$ cat src/rtl/ov7670_capture_scaled_pkg.sv
// ---------------------------------------------------------------------------
// ov7670_pkg
// Shared definitions for the scaled OV7670 capture path:
//   - pixel format selector codes (rgbmode input)
//   - capture state machine encoding
//   - default geometry and the decimation factors derived from it
//   - pack_pixel: converts a camera byte pair into a packed {R,G,B} word
// ---------------------------------------------------------------------------
package ov7670_pkg;

   localparam logic [1:0] C_MODE_RGB444 = 2'b00;
   localparam logic [1:0] C_MODE_RGB565 = 2'b01;
   localparam logic [1:0] C_MODE_RGB555 = 2'b10;
   localparam logic [1:0] C_MODE_YUV    = 2'b11;

   typedef enum logic [1:0] {
      ST_WAIT_VS    = 2'd0,
      ST_WAIT_FRAME = 2'd1,
      ST_CAPTURE    = 2'd2
   } state_t;

   localparam int C_DEF_SRC_COLS = 640;
   localparam int C_DEF_SRC_ROWS = 480;
   localparam int C_DEF_IMG_COLS = 80;
   localparam int C_DEF_IMG_ROWS = 60;

   function automatic int decim_factor(input int src, input int img);
      return src / img;
   endfunction

   localparam int C_DEF_COL_FACTOR = decim_factor(C_DEF_SRC_COLS, C_DEF_IMG_COLS);
   localparam int C_DEF_ROW_FACTOR = decim_factor(C_DEF_SRC_ROWS, C_DEF_IMG_ROWS);

   // Each channel is first MSB-justified into 8 bits (zero LSBs), then the
   // top nb_* bits are kept. A stored width larger than the source channel
   // therefore pads with zeros at the LSBs. Result is right-justified in 24b.
   function automatic logic [23:0] pack_pixel(
      input logic [1:0] mode,
      input logic [7:0] byte0,
      input logic [7:0] byte1,
      input int         nb_red,
      input int         nb_green,
      input int         nb_blue
   );
      logic [7:0] red8;
      logic [7:0] green8;
      logic [7:0] blue8;
      // YUV: byte0 is luma, replicated into all three channels
      red8   = byte0;
      green8 = byte0;
      blue8  = byte0;
      case (mode)
         C_MODE_RGB444: begin
            red8   = {byte0[3:0], 4'h0};
            green8 = {byte1[7:4], 4'h0};
            blue8  = {byte1[3:0], 4'h0};
         end
         C_MODE_RGB565: begin
            red8   = {byte0[7:3], 3'b000};
            green8 = {byte0[2:0], byte1[7:5], 2'b00};
            blue8  = {byte1[4:0], 3'b000};
         end
         C_MODE_RGB555: begin
            red8   = {byte0[6:2], 3'b000};
            green8 = {byte0[1:0], byte1[7:5], 3'b000};
            blue8  = {byte1[4:0], 3'b000};
         end
         default: ;
      endcase
      return (24'(red8 >> (8 - nb_red)) << (nb_green + nb_blue))
           | (24'(green8 >> (8 - nb_green)) << nb_blue)
           |  24'(blue8 >> (8 - nb_blue));
   endfunction

endpackage

$ cat src/rtl/ov7670_capture_scaled_sync_edge_det.sv
// ---------------------------------------------------------------------------
// sync_edge_det
// Three-stage synchroniser for one asynchronous camera signal, with
// rise/fall detection between stage 2 and stage 3.
//   clk   in  system clock
//   rst   in  asynchronous reset, active low
//   din   in  asynchronous input
//   level out synchronised level (stage 2)
//   rise  out one-clk pulse on a 0->1 transition of level
//   fall  out one-clk pulse on a 1->0 transition of level
// ---------------------------------------------------------------------------
module sync_edge_det (
   input  logic clk,
   input  logic rst,
   input  logic din,
   output logic level,
   output logic rise,
   output logic fall
);

   logic s1_reg;
   logic s2_reg;
   logic s3_reg;

   always_ff @(posedge clk or negedge rst) begin
      if (!rst) begin
         s1_reg <= 1'b0;
         s2_reg <= 1'b0;
         s3_reg <= 1'b0;
      end else begin
         s1_reg <= din;
         s2_reg <= s1_reg;
         s3_reg <= s2_reg;
      end
   end

   assign level = s2_reg;
   assign rise  = s2_reg & ~s3_reg;
   assign fall  = ~s2_reg & s3_reg;

endmodule

$ cat src/rtl/ov7670_capture_scaled.sv
// ---------------------------------------------------------------------------
// ov7670_capture_scaled
// Captures OV7670 pixel data in the system clock domain, converts one of
// four pixel formats to a packed {R,G,B} word and decimates the sensor
// image down to c_img_cols x c_img_rows before writing a frame buffer.
//   clk         in  system clock
//   rst         in  asynchronous reset, active low
//   pclk        in  camera pixel clock (sampled as data)
//   vsync       in  camera vsync, high during vertical blanking
//   href        in  camera line valid
//   data        in  camera data bus [7:0]
//   rgbmode     in  pixel format, latched at frame start
//   addr        out frame buffer write address
//   dout        out packed pixel {red, green, blue}
//   we          out one-clk write strobe
//   frame_done  out one-clk pulse after each captured frame
//   frame_short out last frame wrote fewer than c_img_cols*c_img_rows pixels
//   frame_cnt   out completed frame counter (wraps)
// ---------------------------------------------------------------------------
module ov7670_capture_scaled
   import ov7670_pkg::*;
#(
   parameter int c_src_cols     = C_DEF_SRC_COLS,
   parameter int c_src_rows     = C_DEF_SRC_ROWS,
   parameter int c_img_cols     = C_DEF_IMG_COLS,
   parameter int c_img_rows     = C_DEF_IMG_ROWS,
   parameter int c_nb_img_pxls  = 13,
   parameter int c_nb_buf_red   = 4,
   parameter int c_nb_buf_green = 4,
   parameter int c_nb_buf_blue  = 4,
   parameter int c_nb_buf       = c_nb_buf_red + c_nb_buf_green + c_nb_buf_blue
) (
   input  logic                     clk,
   input  logic                     rst,
   input  logic                     pclk,
   input  logic                     vsync,
   input  logic                     href,
   input  logic [7:0]               data,
   input  logic [1:0]               rgbmode,
   output logic [c_nb_img_pxls-1:0] addr,
   output logic [c_nb_buf-1:0]      dout,
   output logic                     we,
   output logic                     frame_done,
   output logic                     frame_short,
   output logic [7:0]               frame_cnt
);

   localparam int c_col_factor = decim_factor(c_src_cols, c_img_cols);
   localparam int c_row_factor = decim_factor(c_src_rows, c_img_rows);
   localparam int c_nb_col_ph  = (c_col_factor > 1) ? $clog2(c_col_factor) : 1;
   localparam int c_nb_row_ph  = (c_row_factor > 1) ? $clog2(c_row_factor) : 1;
   localparam int c_nb_src_col = $clog2(c_src_cols + 1);
   localparam int c_nb_src_row = $clog2(c_src_rows + 1);
   localparam int c_nb_cnt     = c_nb_img_pxls + 1;

   localparam logic [c_nb_col_ph-1:0]   c_col_ph_last = c_nb_col_ph'(c_col_factor - 1);
   localparam logic [c_nb_row_ph-1:0]   c_row_ph_last = c_nb_row_ph'(c_row_factor - 1);
   localparam logic [c_nb_src_col-1:0]  c_src_col_lim = c_nb_src_col'(c_src_cols);
   localparam logic [c_nb_src_row-1:0]  c_src_row_lim = c_nb_src_row'(c_src_rows);
   localparam logic [c_nb_cnt-1:0]      c_wr_total    = c_nb_cnt'(c_img_cols * c_img_rows);
   localparam logic [c_nb_img_pxls-1:0] c_addr_last   = c_nb_img_pxls'(c_img_cols * c_img_rows - 1);

   // bit positions in the synchroniser bank
   localparam int c_idx_pclk  = 0;
   localparam int c_idx_href  = 1;
   localparam int c_idx_vsync = 2;

   // ---------------- input synchronisation ----------------
   logic [2:0] cam_in;
   logic [2:0] cam_level;
   logic [2:0] cam_rise;
   logic [2:0] cam_fall;

   assign cam_in = {vsync, href, pclk};

   genvar gi;
   generate
      for (gi = 0; gi < 3; gi++) begin : g_sync
         sync_edge_det u_sync (
            .clk   (clk),
            .rst   (rst),
            .din   (cam_in[gi]),
            .level (cam_level[gi]),
            .rise  (cam_rise[gi]),
            .fall  (cam_fall[gi])
         );
      end
   endgenerate

   logic pclk_re;
   logic href_s2;
   logic href_fall;
   logic vsync_s2;
   logic vsync_rise;
   logic vsync_fall;
   logic sync_unused;

   assign pclk_re     = cam_rise[c_idx_pclk];
   assign href_s2     = cam_level[c_idx_href];
   assign href_fall   = cam_fall[c_idx_href];
   assign vsync_s2    = cam_level[c_idx_vsync];
   assign vsync_rise  = cam_rise[c_idx_vsync];
   assign vsync_fall  = cam_fall[c_idx_vsync];
   assign sync_unused = ^{cam_level[c_idx_pclk], cam_fall[c_idx_pclk], cam_rise[c_idx_href]};

   // data goes through the same two stages so it lines up with pclk_re
   logic [7:0] data_s1_reg;
   logic [7:0] data_s2_reg;

   // ---------------- capture state machine ----------------
   state_t state_reg;
   state_t state_next;
   logic   frame_start;
   logic   frame_end;

   always_ff @(posedge clk or negedge rst) begin
      if (!rst) state_reg <= ST_WAIT_VS;
      else      state_reg <= state_next;
   end

   always_comb begin
      state_next  = state_reg;
      frame_start = 1'b0;
      frame_end   = 1'b0;
      case (state_reg)
         ST_WAIT_VS: begin
            if (vsync_s2) state_next = ST_WAIT_FRAME;
         end
         ST_WAIT_FRAME: begin
            if (vsync_fall) begin
               state_next  = ST_CAPTURE;
               frame_start = 1'b1;
            end
         end
         ST_CAPTURE: begin
            if (vsync_rise) begin
               state_next = ST_WAIT_FRAME;
               frame_end  = 1'b1;
            end
         end
         default: state_next = ST_WAIT_VS;
      endcase
   end

   // ---------------- pixel assembly and decimation ----------------
   logic                     capturing;
   logic                     pix_done;
   logic                     keep_pix;
   logic                     byte_ph_reg;
   logic [7:0]               byte0_reg;
   logic [1:0]               mode_reg;
   logic [c_nb_col_ph-1:0]   col_ph_reg;
   logic [c_nb_row_ph-1:0]   row_ph_reg;
   logic [c_nb_src_col-1:0]  src_col_reg;
   logic [c_nb_src_row-1:0]  src_row_reg;
   logic [c_nb_cnt-1:0]      wr_cnt_reg;
   logic [c_nb_img_pxls-1:0] addr_reg;
   logic [c_nb_buf-1:0]      dout_reg;
   logic                     we_reg;
   logic                     frame_end_pend_reg;
   logic                     frame_done_reg;
   logic                     frame_short_reg;
   logic [7:0]               frame_cnt_reg;

   assign capturing = (state_reg == ST_CAPTURE);
   assign pix_done  = pclk_re & href_s2 & byte_ph_reg;
   assign keep_pix  = capturing & pix_done
                    & (col_ph_reg == '0) & (row_ph_reg == '0)
                    & (src_col_reg < c_src_col_lim) & (src_row_reg < c_src_row_lim)
                    & (wr_cnt_reg < c_wr_total);

   always_ff @(posedge clk or negedge rst) begin
      if (!rst) begin
         data_s1_reg        <= '0;
         data_s2_reg        <= '0;
         byte_ph_reg        <= 1'b0;
         byte0_reg          <= '0;
         mode_reg           <= C_MODE_RGB444;
         col_ph_reg         <= '0;
         row_ph_reg         <= '0;
         src_col_reg        <= '0;
         src_row_reg        <= '0;
         wr_cnt_reg         <= '0;
         addr_reg           <= '0;
         dout_reg           <= '0;
         we_reg             <= 1'b0;
         frame_end_pend_reg <= 1'b0;
         frame_done_reg     <= 1'b0;
         frame_short_reg    <= 1'b0;
         frame_cnt_reg      <= '0;
      end else begin
         data_s1_reg <= data;
         data_s2_reg <= data_s1_reg;

         // byte phase: 0 = expecting byte0, 1 = expecting byte1
         if (!href_s2)     byte_ph_reg <= 1'b0;
         else if (pclk_re) byte_ph_reg <= ~byte_ph_reg;

         if (pclk_re && href_s2 && !byte_ph_reg) byte0_reg <= data_s2_reg;

         if (frame_start) mode_reg <= rgbmode;

         // horizontal position within the current line
         if (frame_start || !href_s2) begin
            col_ph_reg  <= '0;
            src_col_reg <= '0;
         end else if (pix_done) begin
            col_ph_reg <= (col_ph_reg == c_col_ph_last) ? '0 : col_ph_reg + c_nb_col_ph'(1);
            if (src_col_reg != c_src_col_lim) src_col_reg <= src_col_reg + c_nb_src_col'(1);
         end

         // vertical position within the current frame
         if (frame_start) begin
            row_ph_reg  <= '0;
            src_row_reg <= '0;
         end else if (capturing && href_fall) begin
            row_ph_reg <= (row_ph_reg == c_row_ph_last) ? '0 : row_ph_reg + c_nb_row_ph'(1);
            if (src_row_reg != c_src_row_lim) src_row_reg <= src_row_reg + c_nb_src_row'(1);
         end

         // write port: strobe and data one clk after the completing pclk_re
         we_reg <= keep_pix;
         if (keep_pix) begin
            dout_reg <= c_nb_buf'(pack_pixel(mode_reg, byte0_reg, data_s2_reg,
                                             c_nb_buf_red, c_nb_buf_green, c_nb_buf_blue));
         end

         if (frame_start) begin
            wr_cnt_reg <= '0;
            addr_reg   <= '0;
         end else begin
            if (keep_pix) wr_cnt_reg <= wr_cnt_reg + c_nb_cnt'(1);
            if (we_reg && (addr_reg != c_addr_last)) addr_reg <= addr_reg + c_nb_img_pxls'(1);
         end

         // frame end is reported one clk late so a write coincident with
         // the vsync edge is both strobed and counted before frame_done
         frame_end_pend_reg <= frame_end;
         frame_done_reg     <= frame_end_pend_reg;
         if (frame_end_pend_reg) begin
            frame_cnt_reg   <= frame_cnt_reg + 8'd1;
            frame_short_reg <= (wr_cnt_reg != c_wr_total);
         end
      end
   end

   assign addr        = addr_reg;
   assign dout        = dout_reg;
   assign we          = we_reg;
   assign frame_done  = frame_done_reg;
   assign frame_short = frame_short_reg;
   assign frame_cnt   = frame_cnt_reg;

endmodule

$ cat config.mk
export PLATFORM = asap7
export DESIGN_NAME = ov7670_capture_scaled
export DESIGN_NICKNAME = d
export VERILOG_FILES = /design/src/rtl/ov7670_capture_scaled_pkg.sv /design/src/rtl/ov7670_capture_scaled_sync_edge_det.sv /design/src/rtl/ov7670_capture_scaled.sv
export SDC_FILE = /design/constraint.sdc
export NUM_CORES = 1
export LEC_CHECK = 0
export BUFFER_PORTS_ARGS = -buffer_cell BUFx2_ASAP7_75t_R
export CAP_MARGIN = 20
export CORE_ASPECT_RATIO = 0.7
export CORE_MARGIN = 3
export CORE_UTILIZATION = 45
export CORNER = WC
export CTS_CLUSTER_SIZE = 8
export DETAILED_ROUTE_END_ITERATION = 16
export GPL_ROUTABILITY_DRIVEN = 1
export PLACE_DENSITY = 0.66
export SLEW_MARGIN = 30
export SYNTH_ARGS = -nofsm -noshare
export SYNTH_HDL_FRONTEND = slang
export SYNTH_SLANG_ARGS = --single-unit
$ cat constraint.sdc
# times in ps, capacitances in fF
create_clock -name clk -period 1080 [get_ports clk]
set_input_delay 216 -clock clk [delete_from_list [all_inputs] [get_ports clk]]
set_output_delay 216 -clock clk [all_outputs]
set_load 0.5 [all_outputs]
# [Word level (Yosys, flattened, before mapping)]
# Index checks and enable logic that the tools add are counted.
[word_totals] regBits=114 out_inout_bits=36 elab_cells=123
[op_classes] addsub=7 order_cmp=3 eq_ne=14 mux=32 n_bitwise=19 reduce_logical=21
[ops] op="$pmux 8 s3" n=2
[ops] op="$mux 10" n=3
[ops] op="$mux 14" n=2
[ops] op="$mux 9" n=3
[ops] op="$mux 13" n=2
[ops] op="$mux 8" n=3
[ops] op="$mux 3" n=6
[ops] op="$pmux 8 s2" n=1
[ops] op="$add 14x1->14 const B" n=1
[ops] op="$lt 14x13->1 const B" n=1
[ops] op="$ne 14x13->1 const B" n=1
[ops] op="$add 13x1->13 const B" n=1
[ops] op="$ne 13x13->1 const B" n=1
[ops] op="$and 1x1->1" n=12
[ops] op="$or 12x4->12" n=1
[ops] op="$or 12x8->12" n=1
[ops] op="$reduce_bool 2->1" n=6
[ops] op="$add 10x1->10 const B" n=1
[ops] op="$lt 10x10->1 const B" n=1
[ops] op="$ne 10x10->1 const B" n=1
[ops] op="$add 9x1->9 const B" n=1
[ops] op="$lt 9x9->1 const B" n=1
[ops] op="$ne 9x9->1 const B" n=1
[ops] op="$add 8x1->8 const B" n=1
[ops] op="18 further kinds" n=42

# [Depth between registers and ports, before layout]
# Gate-level depths: netlist of the first run.
[depth] ltp_word=13 ltp_mapped=8 ltp_nobuf=6

# [Cells and area by module]
# Synthesis of the first run repeated with hierarchy kept, for this count alone.
[hier_totals] cells_unflattened=540 hier_area_um2=82.362
[modules_own_cells] mod="ov7670_capture_scaled" n_inst=1 cells_each=516 area_per_inst_um2=77.551
[modules_own_cells] mod="sync_edge_det" n_inst=3 cells_each=8 area_per_inst_um2=1.604

# [Worst setup path before layout of the first run]
# Ideal clock, no wire load.
[synth_timing] kind="register to register" startpoint="register g_sync[0].u_sync.s3_reg" endpoint="register dout_reg[9], in the netlist dout[9]" arrival_time_ps=422.0 slack_ps=623.9 stages_incl_launch_ff=9 path_buffers=3 synth_period_minus_slack_ps=456.1 path_cell_list="DFFASRHQNx1 > INVx2 > OR4x1 > OR5x1 > BUFx6f > BUFx6f > BUFx6f > NAND2x1 > OA21x2"
[synth_via] elab_chain_len=10
[synth_lines] element="start: declaration" line="ov7670_capture_scaled_sync_edge_det.sv:23" source="logic s3_reg;"
[synth_lines] element="start signal: assignment" line="ov7670_capture_scaled_sync_edge_det.sv:33" source="s3_reg <= s2_reg;"
[synth_lines] element="$not 1->1" line="ov7670_capture_scaled_sync_edge_det.sv:38" source="assign rise = s2_reg & ~s3_reg;"
[synth_lines] element="$and 1x1->1" line="ov7670_capture_scaled_sync_edge_det.sv:38"
[synth_lines] element="$and 1x1->1 (2 in series)" line="ov7670_capture_scaled.sv:166" source="assign pix_done = pclk_re & href_s2 & byte_ph_reg;"
[synth_lines] element="$and 1x1->1" line="ov7670_capture_scaled.sv:167" source="assign keep_pix = capturing & pix_done"
[synth_lines] element="$and 1x1->1 (2 in series)" line="ov7670_capture_scaled.sv:168" source="& (col_ph_reg == '0) & (row_ph_reg == '0)"
[synth_lines] element="$and 1x1->1 (2 in series)" line="ov7670_capture_scaled.sv:169" source="& (src_col_reg < c_src_col_lim) & (src_row_reg < c_src_row_lim)"
[synth_lines] element="$and 1x1->1" line="ov7670_capture_scaled.sv:170" source="& (wr_cnt_reg < c_wr_total);"
[synth_lines] element="end signal: assignment" line="ov7670_capture_scaled.sv:224" source="dout_reg <= c_nb_buf'(pack_pixel(mode_reg, byte0_reg, data_s2_reg,"
[synth_lines] element="end: declaration" line="ov7670_capture_scaled.sv:158" source="logic [c_nb_buf-1:0] dout_reg;"
# Every way passes these cells.
# A chain may end at the register's enable or synchronous reset.

# [Final worst setup path of the first run]
[layout_timing] startpoint="register we_reg, in the netlist we" endpoint="output port we"
[layout_rtl] element="start: declaration" line="ov7670_capture_scaled.sv:159" source="logic we_reg;"
[layout_rtl] element="start signal: assignment" line="ov7670_capture_scaled.sv:222" source="we_reg <= keep_pix;"
[layout_rtl] element="end: declaration" line="ov7670_capture_scaled.sv:42" source="output logic we,"
# No word-level cell between the ends.

==> run_results.csv, run 1 <==
group,metric,value,unit
clock_tree,cts-root-buf,"BUFx4",
synth,yosys-top-cells-count,"DFFASRHQNx1 (114), INVx1 (85), NAND2x1 (35), AO21x1 (33), OA211x2 (31)",
sta,fmax,1.80,GHz
route,routedWlPerCell,1.90,um
worst_setup_path,cp.arrival,338,ps
synth,synthCells,546,
synth,yosysWarnings,1,
floorplanning,num_io_pins,51,
route,wl_m4,168,um
route,num_vias,5358,
floorplanning,die_x,22.2,um
worst_setup_path,r2r_slack,533,ps
synth,netlist_top_cells_area,"DFFASRHQNx1 (53%), INVx1 (4.5%), OA211x2 (4.4%)",
route,drt_iter0_markers,116,
sta,tightest_slew,208,ps
cells_and_area,largest_reg_flops,14,
route,m2_length,618,um
worst_setup_path,cp-end-kind,"primary output",
sta,finalHoldViolCount,0,
clock_tree,cts_tree,"done",
cells_and_area,fin_nets,719,
worst_setup_path,worstPathMaxFanout,10,
route,dr_wl_m3,708,um
route,postRouteAntennaNets,0,
cells_and_area,final_area,96.5,um2
sta,fin_crit_sh,51.3,%
worst_setup_path,worstPathRequired,864,ps
global_route,grt_usage,4.81,%
worst_setup_path,start_kind,"flip-flop",
status,outcome,"finished, final reports clean",
floorplanning,start_util,46.2,%
clock_tree,hold_buffers,0,
cells_and_area,final_core_util,54.2,%
route,viasPerCell,6.71,
global_route,grt_pass1_wl,2420,um
pwr,total_power,0.229,mW
sta,tns,0,ps
cells_and_area,diodes,0,
floorplanning,die_area,384,um2
synth,yosysUniqueCellTypes,33,
route,dr.pass1.iters,4,
synth,synth.largest_area_cell,"DFFASRHQNx1",
synth,syn-cell-area,82.3,um2
clock_tree,clock_sinks,114,
hold_path,hold_class,"flip-flop to flip-flop",
synth,yosys.area_share.xor_xnor,3.51,%
cells_and_area,area_delta_synth_final,17.4,%
clock_tree,ctsResizeCount,0,
place,portBuffers,50,
clock_tree,clk_latency,122,ps
synth,syn_area_per_cell,0.151,um2
pwr,power.density,2370,nW/um2
global_route,overflow,0,
clock_tree,cts_setup_buffers,0,
run,drv_cap,0,
floorplanning,die_h,17.3,um
route,drcViolationCount,0,
sta,min_period,554,ps
place,place_hpwl,1140,um
floorplanning,row_count,41,
sta,fin_skew,8.44,ps
synth,synthAdderAreaFrac,0,%
worst_setup_path,worstSetupPathType,"flip-flop to primary output",
synth,ys_seq_area_share,52.5,%
sta,setup_viol,0,
cells_and_area,drive_gt1_share,28.5,%
synth,synth-seq-cells,114,
cells_and_area,multi_input_area,32.5,um2
global_route,grt_max_degree,64,
clock_tree,cts_made_buffers,17,
synth,synthArstFlopShare,100,%
floorplanning,coreArea,178,um2
synth,yosys.area_share.simple,19.9,%
global_route,grt_pass1_vias,4813,
cells_and_area,ff_latch_area,43.2,um2
pwr,ir_worst_vdd,1.43,mV
synth,synth_compound_area_share,16.2,%
pwr,p_leak,995,nW
route,wl,1520,um
cells_and_area,fillers,922,
synth,synth_top_area_share,52.5,%
place,gp_congestion,0.568,
synth,yosysMostFrequentCell,"DFFASRHQNx1",
sta,final-max-slew-violation-count,0,
synth,dominantRegCellSynth,"DFFASRHQNx1",
sta,rsz0062_at_grt,"no",
clock_tree,clkTransAtPathRegs,22,ps
synth,synth_comb_area_leader,"simple AND/OR/NAND/NOR gates",
place,placed_area,91.5,um2
clock_tree,h-tree-depth,4,
sta,maxSlewHeadroom,35.2,%
clock_tree,clock_path_buffers,2,
## placed cells by master, fill, tap and decap left out, drive strengths merged, types with 9 or more instances in the layout
master | netlist | layout
XOR2 | 9 | 9
AND4 | 10 | 10
TIEHI | 1 | 114
AND2 | 24 | 24
OAI21 | 19 | 19
OR4 | 16 | 16
DFFASRHQN | 114 | 114
NOR2 | 10 | 10
OR2 | 15 | 15
INV | 87 | 98
OA21 | 21 | 21
OR3 | 23 | 23
NAND2 | 35 | 35
XNOR2 | 9 | 9
AND3 | 29 | 29
AO21 | 33 | 33
OA211 | 31 | 31
BUF | 31 | 78
## critical path: stages (launching register included)
cell         delay, ps
DFFASRHQNx1        141
INVx1               38
BUFx2               36
## cell families after synthesis
| group | count (synthesis) |
|---|---|
| AO/OA/AOI/OAI | 119 |
| XOR/XNOR | 18 |
| buffers and inverters | 118 |
| flip-flops | 114 |
| other | 1 |
| AND/OR/NAND/NOR | 176 |
## routing by layer
metal  part of all wire, %  global-route usage (%)
M6                       0                       0
M2                      41                    11.5
M4                      11                    2.38
M7                       0                       0
M5                     1.5                    1.02
M3                      47                    8.70
## path summary, 6_finish.rpt
| check | start | endpoint | cells past startpoint |
|---|---|---|---|
| max | we | we | 2 |
| min | data_s1_reg[7] | data_s2_reg[7] | 1 |
| max reg2reg | g_sync[0].u_sync.s3_reg | dout[3] | 7 |
| min reg2reg | data_s1_reg[7] | data_s2_reg[7] | 1 |
| max in group asynchronous | rst | row_ph_reg[1] | 4 |
| min in group asynchronous | rst | frame_cnt[7] | 1 |
## area by class of cell
type                            instances  share of cell area, %
Timing Repair Buffer                   57                   4.71
Tap cell                               82                   2.48
Inverter                               87                   3.97
Tie cell                              114                   5.16
Clock inverter                         11                  0.966
Clock buffer                           21                   4.24
Sequential cell                       114                   44.8
Multi-Input combinational cell        313                   33.7
## report_power, final
group	internal (mW)	switching, mW	total (mW)
sequential	0.0738	0.00615	0.0802
clock	0.0651	0.0430	0.108
combinational	0.0198	0.0201	0.0406
## stage by stage
step           hold WS, ps  setup WS (ps)  cells
5_1_grt               67.1            505    799
3_5_place_dp          67.6            542    767
2_1_floorplan         67.2            624    659
3_3_place_gp          67.7            556    764
4_1_cts               62.8            522    799
6_report              61.4            526    799
(Power assumes the default switching activity.)
==> inputs of run 2 (changes only) <==
--- a/config.mk
+++ b/config.mk
@@ -5,6 +5,7 @@
 export SDC_FILE = /design/constraint.sdc
 export NUM_CORES = 1
 export LEC_CHECK = 0
+export ABC_AREA = 1
 export BUFFER_PORTS_ARGS = -buffer_cell BUFx2_ASAP7_75t_R
 export CAP_MARGIN = 20
 export CORE_ASPECT_RATIO = 0.7
@@ -14,7 +15,7 @@
 export CTS_CLUSTER_SIZE = 8
 export DETAILED_ROUTE_END_ITERATION = 16
 export GPL_ROUTABILITY_DRIVEN = 1
-export PLACE_DENSITY = 0.66
+export PLACE_DENSITY = 0.68
 export SLEW_MARGIN = 30
 export SYNTH_ARGS = -nofsm -noshare
 export SYNTH_HDL_FRONTEND = slang
==> constraint.sdc (replaced) <==
# times in ps, capacitances in fF
create_clock -name clk -period 503 [get_ports clk]
set_input_delay 100.6 -clock clk [delete_from_list [all_inputs] [get_ports clk]]
set_output_delay 100.6 -clock clk [all_outputs]
set_load 0.5 [all_outputs]
==> run 2 against run 1 <==
Against the previous run:
- register-to-register slack worse by 510 ps
- utilization up 1.9 points
- first-iteration DRC count down 1.7%
- design area up 15%
- combinational power rose to 4.2 times the previous value
- largest power group unchanged
- die area up 8.9%
==> run_results.csv, run 2 <==
group,metric,value,unit
status,outcome,"finished, final reports clean",
route,drt_iter0_markers,114,
synth,yosys-top-cells-count,"DFFASRHQNx1 (114), INVx1 (105), NAND2x1 (98), NOR2x1 (62), OAI21x1 (44)",
floorplanning,coreArea,199,um2
cells_and_area,multi_input_area,42.6,um2
sta,fin_crit_sh,95.4,%
floorplanning,die_area,418,um2
global_route,grt_usage,5.20,%
synth,synthArstFlopShare,100,%
place,gp_congestion,0.554,
place,post-place-cells,914,
pwr,p_leak,1190,nW
cells_and_area,area_delta_synth_final,20.0,%
place,portBuffers,50,
synth,dominantRegCellSynth,"DFFASRHQNx1",
worst_setup_path,reg2reg_depth,8,
route,num_vias,6212,
global_route,grt_pass1_wl,2840,um
sta,tns,0,ps
clock_tree,ctsResizeCount,0,
route,routedWlPerCell,1.83,um
clock_tree,cts_setup_buffers,0,
cells_and_area,largest_reg_flops,14,
cells_and_area,diodes,0,
synth,syn-cell-area,92.9,um2
synth,yosysWarnings,1,
sta,rsz0062_at_grt,"no",
cells_and_area,final_core_util,56.1,%
cells_and_area,drive_gt1_share,26.0,%
worst_setup_path,r2r_start,"state_reg[1]",
sta,fin_skew,9.05,ps
cells_and_area,ff_latch_area,43.2,um2
clock_tree,clk_latency,124,ps
clock_tree,h-tree-depth,4,
sta,final-max-slew-violation-count,0,
clock_tree,cts-root-buf,"BUFx4",
synth,yosysUniqueCellTypes,38,
sta,min_period,480,ps
route,dr.pass1.iters,4,
pwr,power.density,5300,nW/um2
sta,fmax,2.08,GHz
floorplanning,die_x,23.2,um
worst_setup_path,crit_path_end,"src_row_reg[6]",
global_route,overflow,0,
floorplanning,start_util,46.8,%
synth,synth-seq-cells,114,
clock_tree,cts_tree,"done",
synth,yosysMostFrequentCell,"DFFASRHQNx1",
hold_path,whs_path_depth,2,
cells_and_area,fin_cells,970,
place,place_ws,29.0,ps
floorplanning,row_count,43,
pwr,total_power,0.591,mW
clock_tree,clock_path_buffers,2,
clock_tree,clock_sinks,114,
cells_and_area,final_cell_mix,"DFFASRHQNx1 (114), TIEHIx1 (114), INVx1 (105)",
worst_setup_path,r2r_slack,23,ps
pwr,ir_worst_vdd,2.93,mV
worst_setup_path,worstPathRequired,592,ps
sta,finalHoldViolCount,0,
global_route,grt_max_degree,59,
cells_and_area,final_area,111,um2
worst_setup_path,start_kind,"flip-flop",
route,viasPerCell,6.40,
synth,synthCells,659,
floorplanning,num_io_pins,51,
global_route,grt_pass1_vias,5738,
route,wl,1770,um
hold_path,hold_class,"input pin to flip-flop",
sta,tightest_slew,215,ps
synth,synth.largest_area_cell,"DFFASRHQNx1",
route,postRouteAntennaNets,0,
run,drv_cap,0,
worst_setup_path,cp.arrival,569,ps
worst_setup_path,r2r_end,"src_row_reg[6]",
synth,netlist_top_cells_area,"DFFASRHQNx1 (47%), NAND2x1 (9.2%), NOR2x1 (5.8%)",
clock_tree,cts_made_buffers,17,
synth,synth_top_area_share,46.5,%
clock_tree,hold_buffers,11,
sta,maxSlewHeadroom,32.8,%
sta,fin_ws,23.1,ps
worst_setup_path,cp-end-kind,"flip-flop",
sta,setup_viol,0,
worst_setup_path,cp-startpoint,"state_reg[1]",
place,placed_area,104,um2
cells_and_area,fin_nets,886,
worst_setup_path,worstSetupPathType,"flip-flop to flip-flop",
synth,syn_area_per_cell,0.141,um2
route,drcViolationCount,0,
sta,fin_hold_ws,7.22,ps
synth,ys_seq_area_share,46.5,%
clock_tree,clkTransAtPathRegs,20,ps
cells_and_area,fillers,1037,
place,place_hpwl,1340,um
floorplanning,die_h,18.0,um
worst_setup_path,worstPathMaxFanout,10,
-- run 2: cell count changes in the layout (fill, tap and decap cells not counted), moves of 20 or more --
cell	previous run	this run
NOR2x1	10	62
BUFx2	52	90
NAND2x1	35	98
INVx1	85	105
OA211x2	31	6
OAI21x1	19	44
-- run 2: cell families (layout without fill, tap and decap cells) --
family	Yosys count	count (layout)	share of synthesized area, %
buf+inv	134	246	7.64
xor+xnor	14	14	2.42
compound gates	125	125	15.2
other cells	1	114	0.0471
simple gates	271	271	28.2
flops	114	114	46.5
-- run 2: worst min-delay path by stage --
stage / start / to / slack [ps]
2_1_floorplan: data_s1_reg[0] / data_s2_reg[0] / 67
3_3_place_gp: data_s1_reg[4] / data_s2_reg[4] / 68
5_1_grt: data[1] / data_s1_reg[1] / 0.3
4_1_cts: vsync / g_sync[2].u_sync.s1_reg / 1
3_5_place_dp: data_s1_reg[0] / data_s2_reg[0] / 68
6_report: data[6] / data_s1_reg[6] / 7
-- run 2: power breakdown --
group          internal [mW]  total [mW]  switching [mW]  leakage, nW
clock                  0.144       0.231          0.0871         97.2
sequential             0.173       0.192          0.0183          235
combinational         0.0731       0.169          0.0948          855
total                  0.390       0.591           0.200         1190
-- run 2: area by class of cell --
type	instances	share of cell area [%]
flip-flops and latches	114	38.8
multi-input cells	410	38.2
repair buffers	94	6.85
inverters	120	5.01
tie cells	114	4.47
clock buffers	25	3.96
well taps	86	2.25
clock inverters	7	0.510
-- run 2: critical path: stages, from the launching register on --
cell,delay (ps)
DFFASRHQNx1,112
INVx3,27
NOR2x2,26
NAND2x2,55
NAND2x1,25
OAI21x1,85
NOR2x2,56
AND2x4,43
NOR2x2,14
-- run 2: per-layer routing --
metal / GRT usage (%) / vias to the layer above / share of wire, % / wire length, um
M1: - / 2385 / - / -
M4: 2.01 / 54 / 10 / 178
M6: 0 / 0 / 0 / 0
M2: 12.5 / 3437 / 41 / 726
M5: 1.64 / 2 / 3.2 / 57
M3: 9.35 / 334 / 46 / 810
M7: 0 / - / 0 / 0
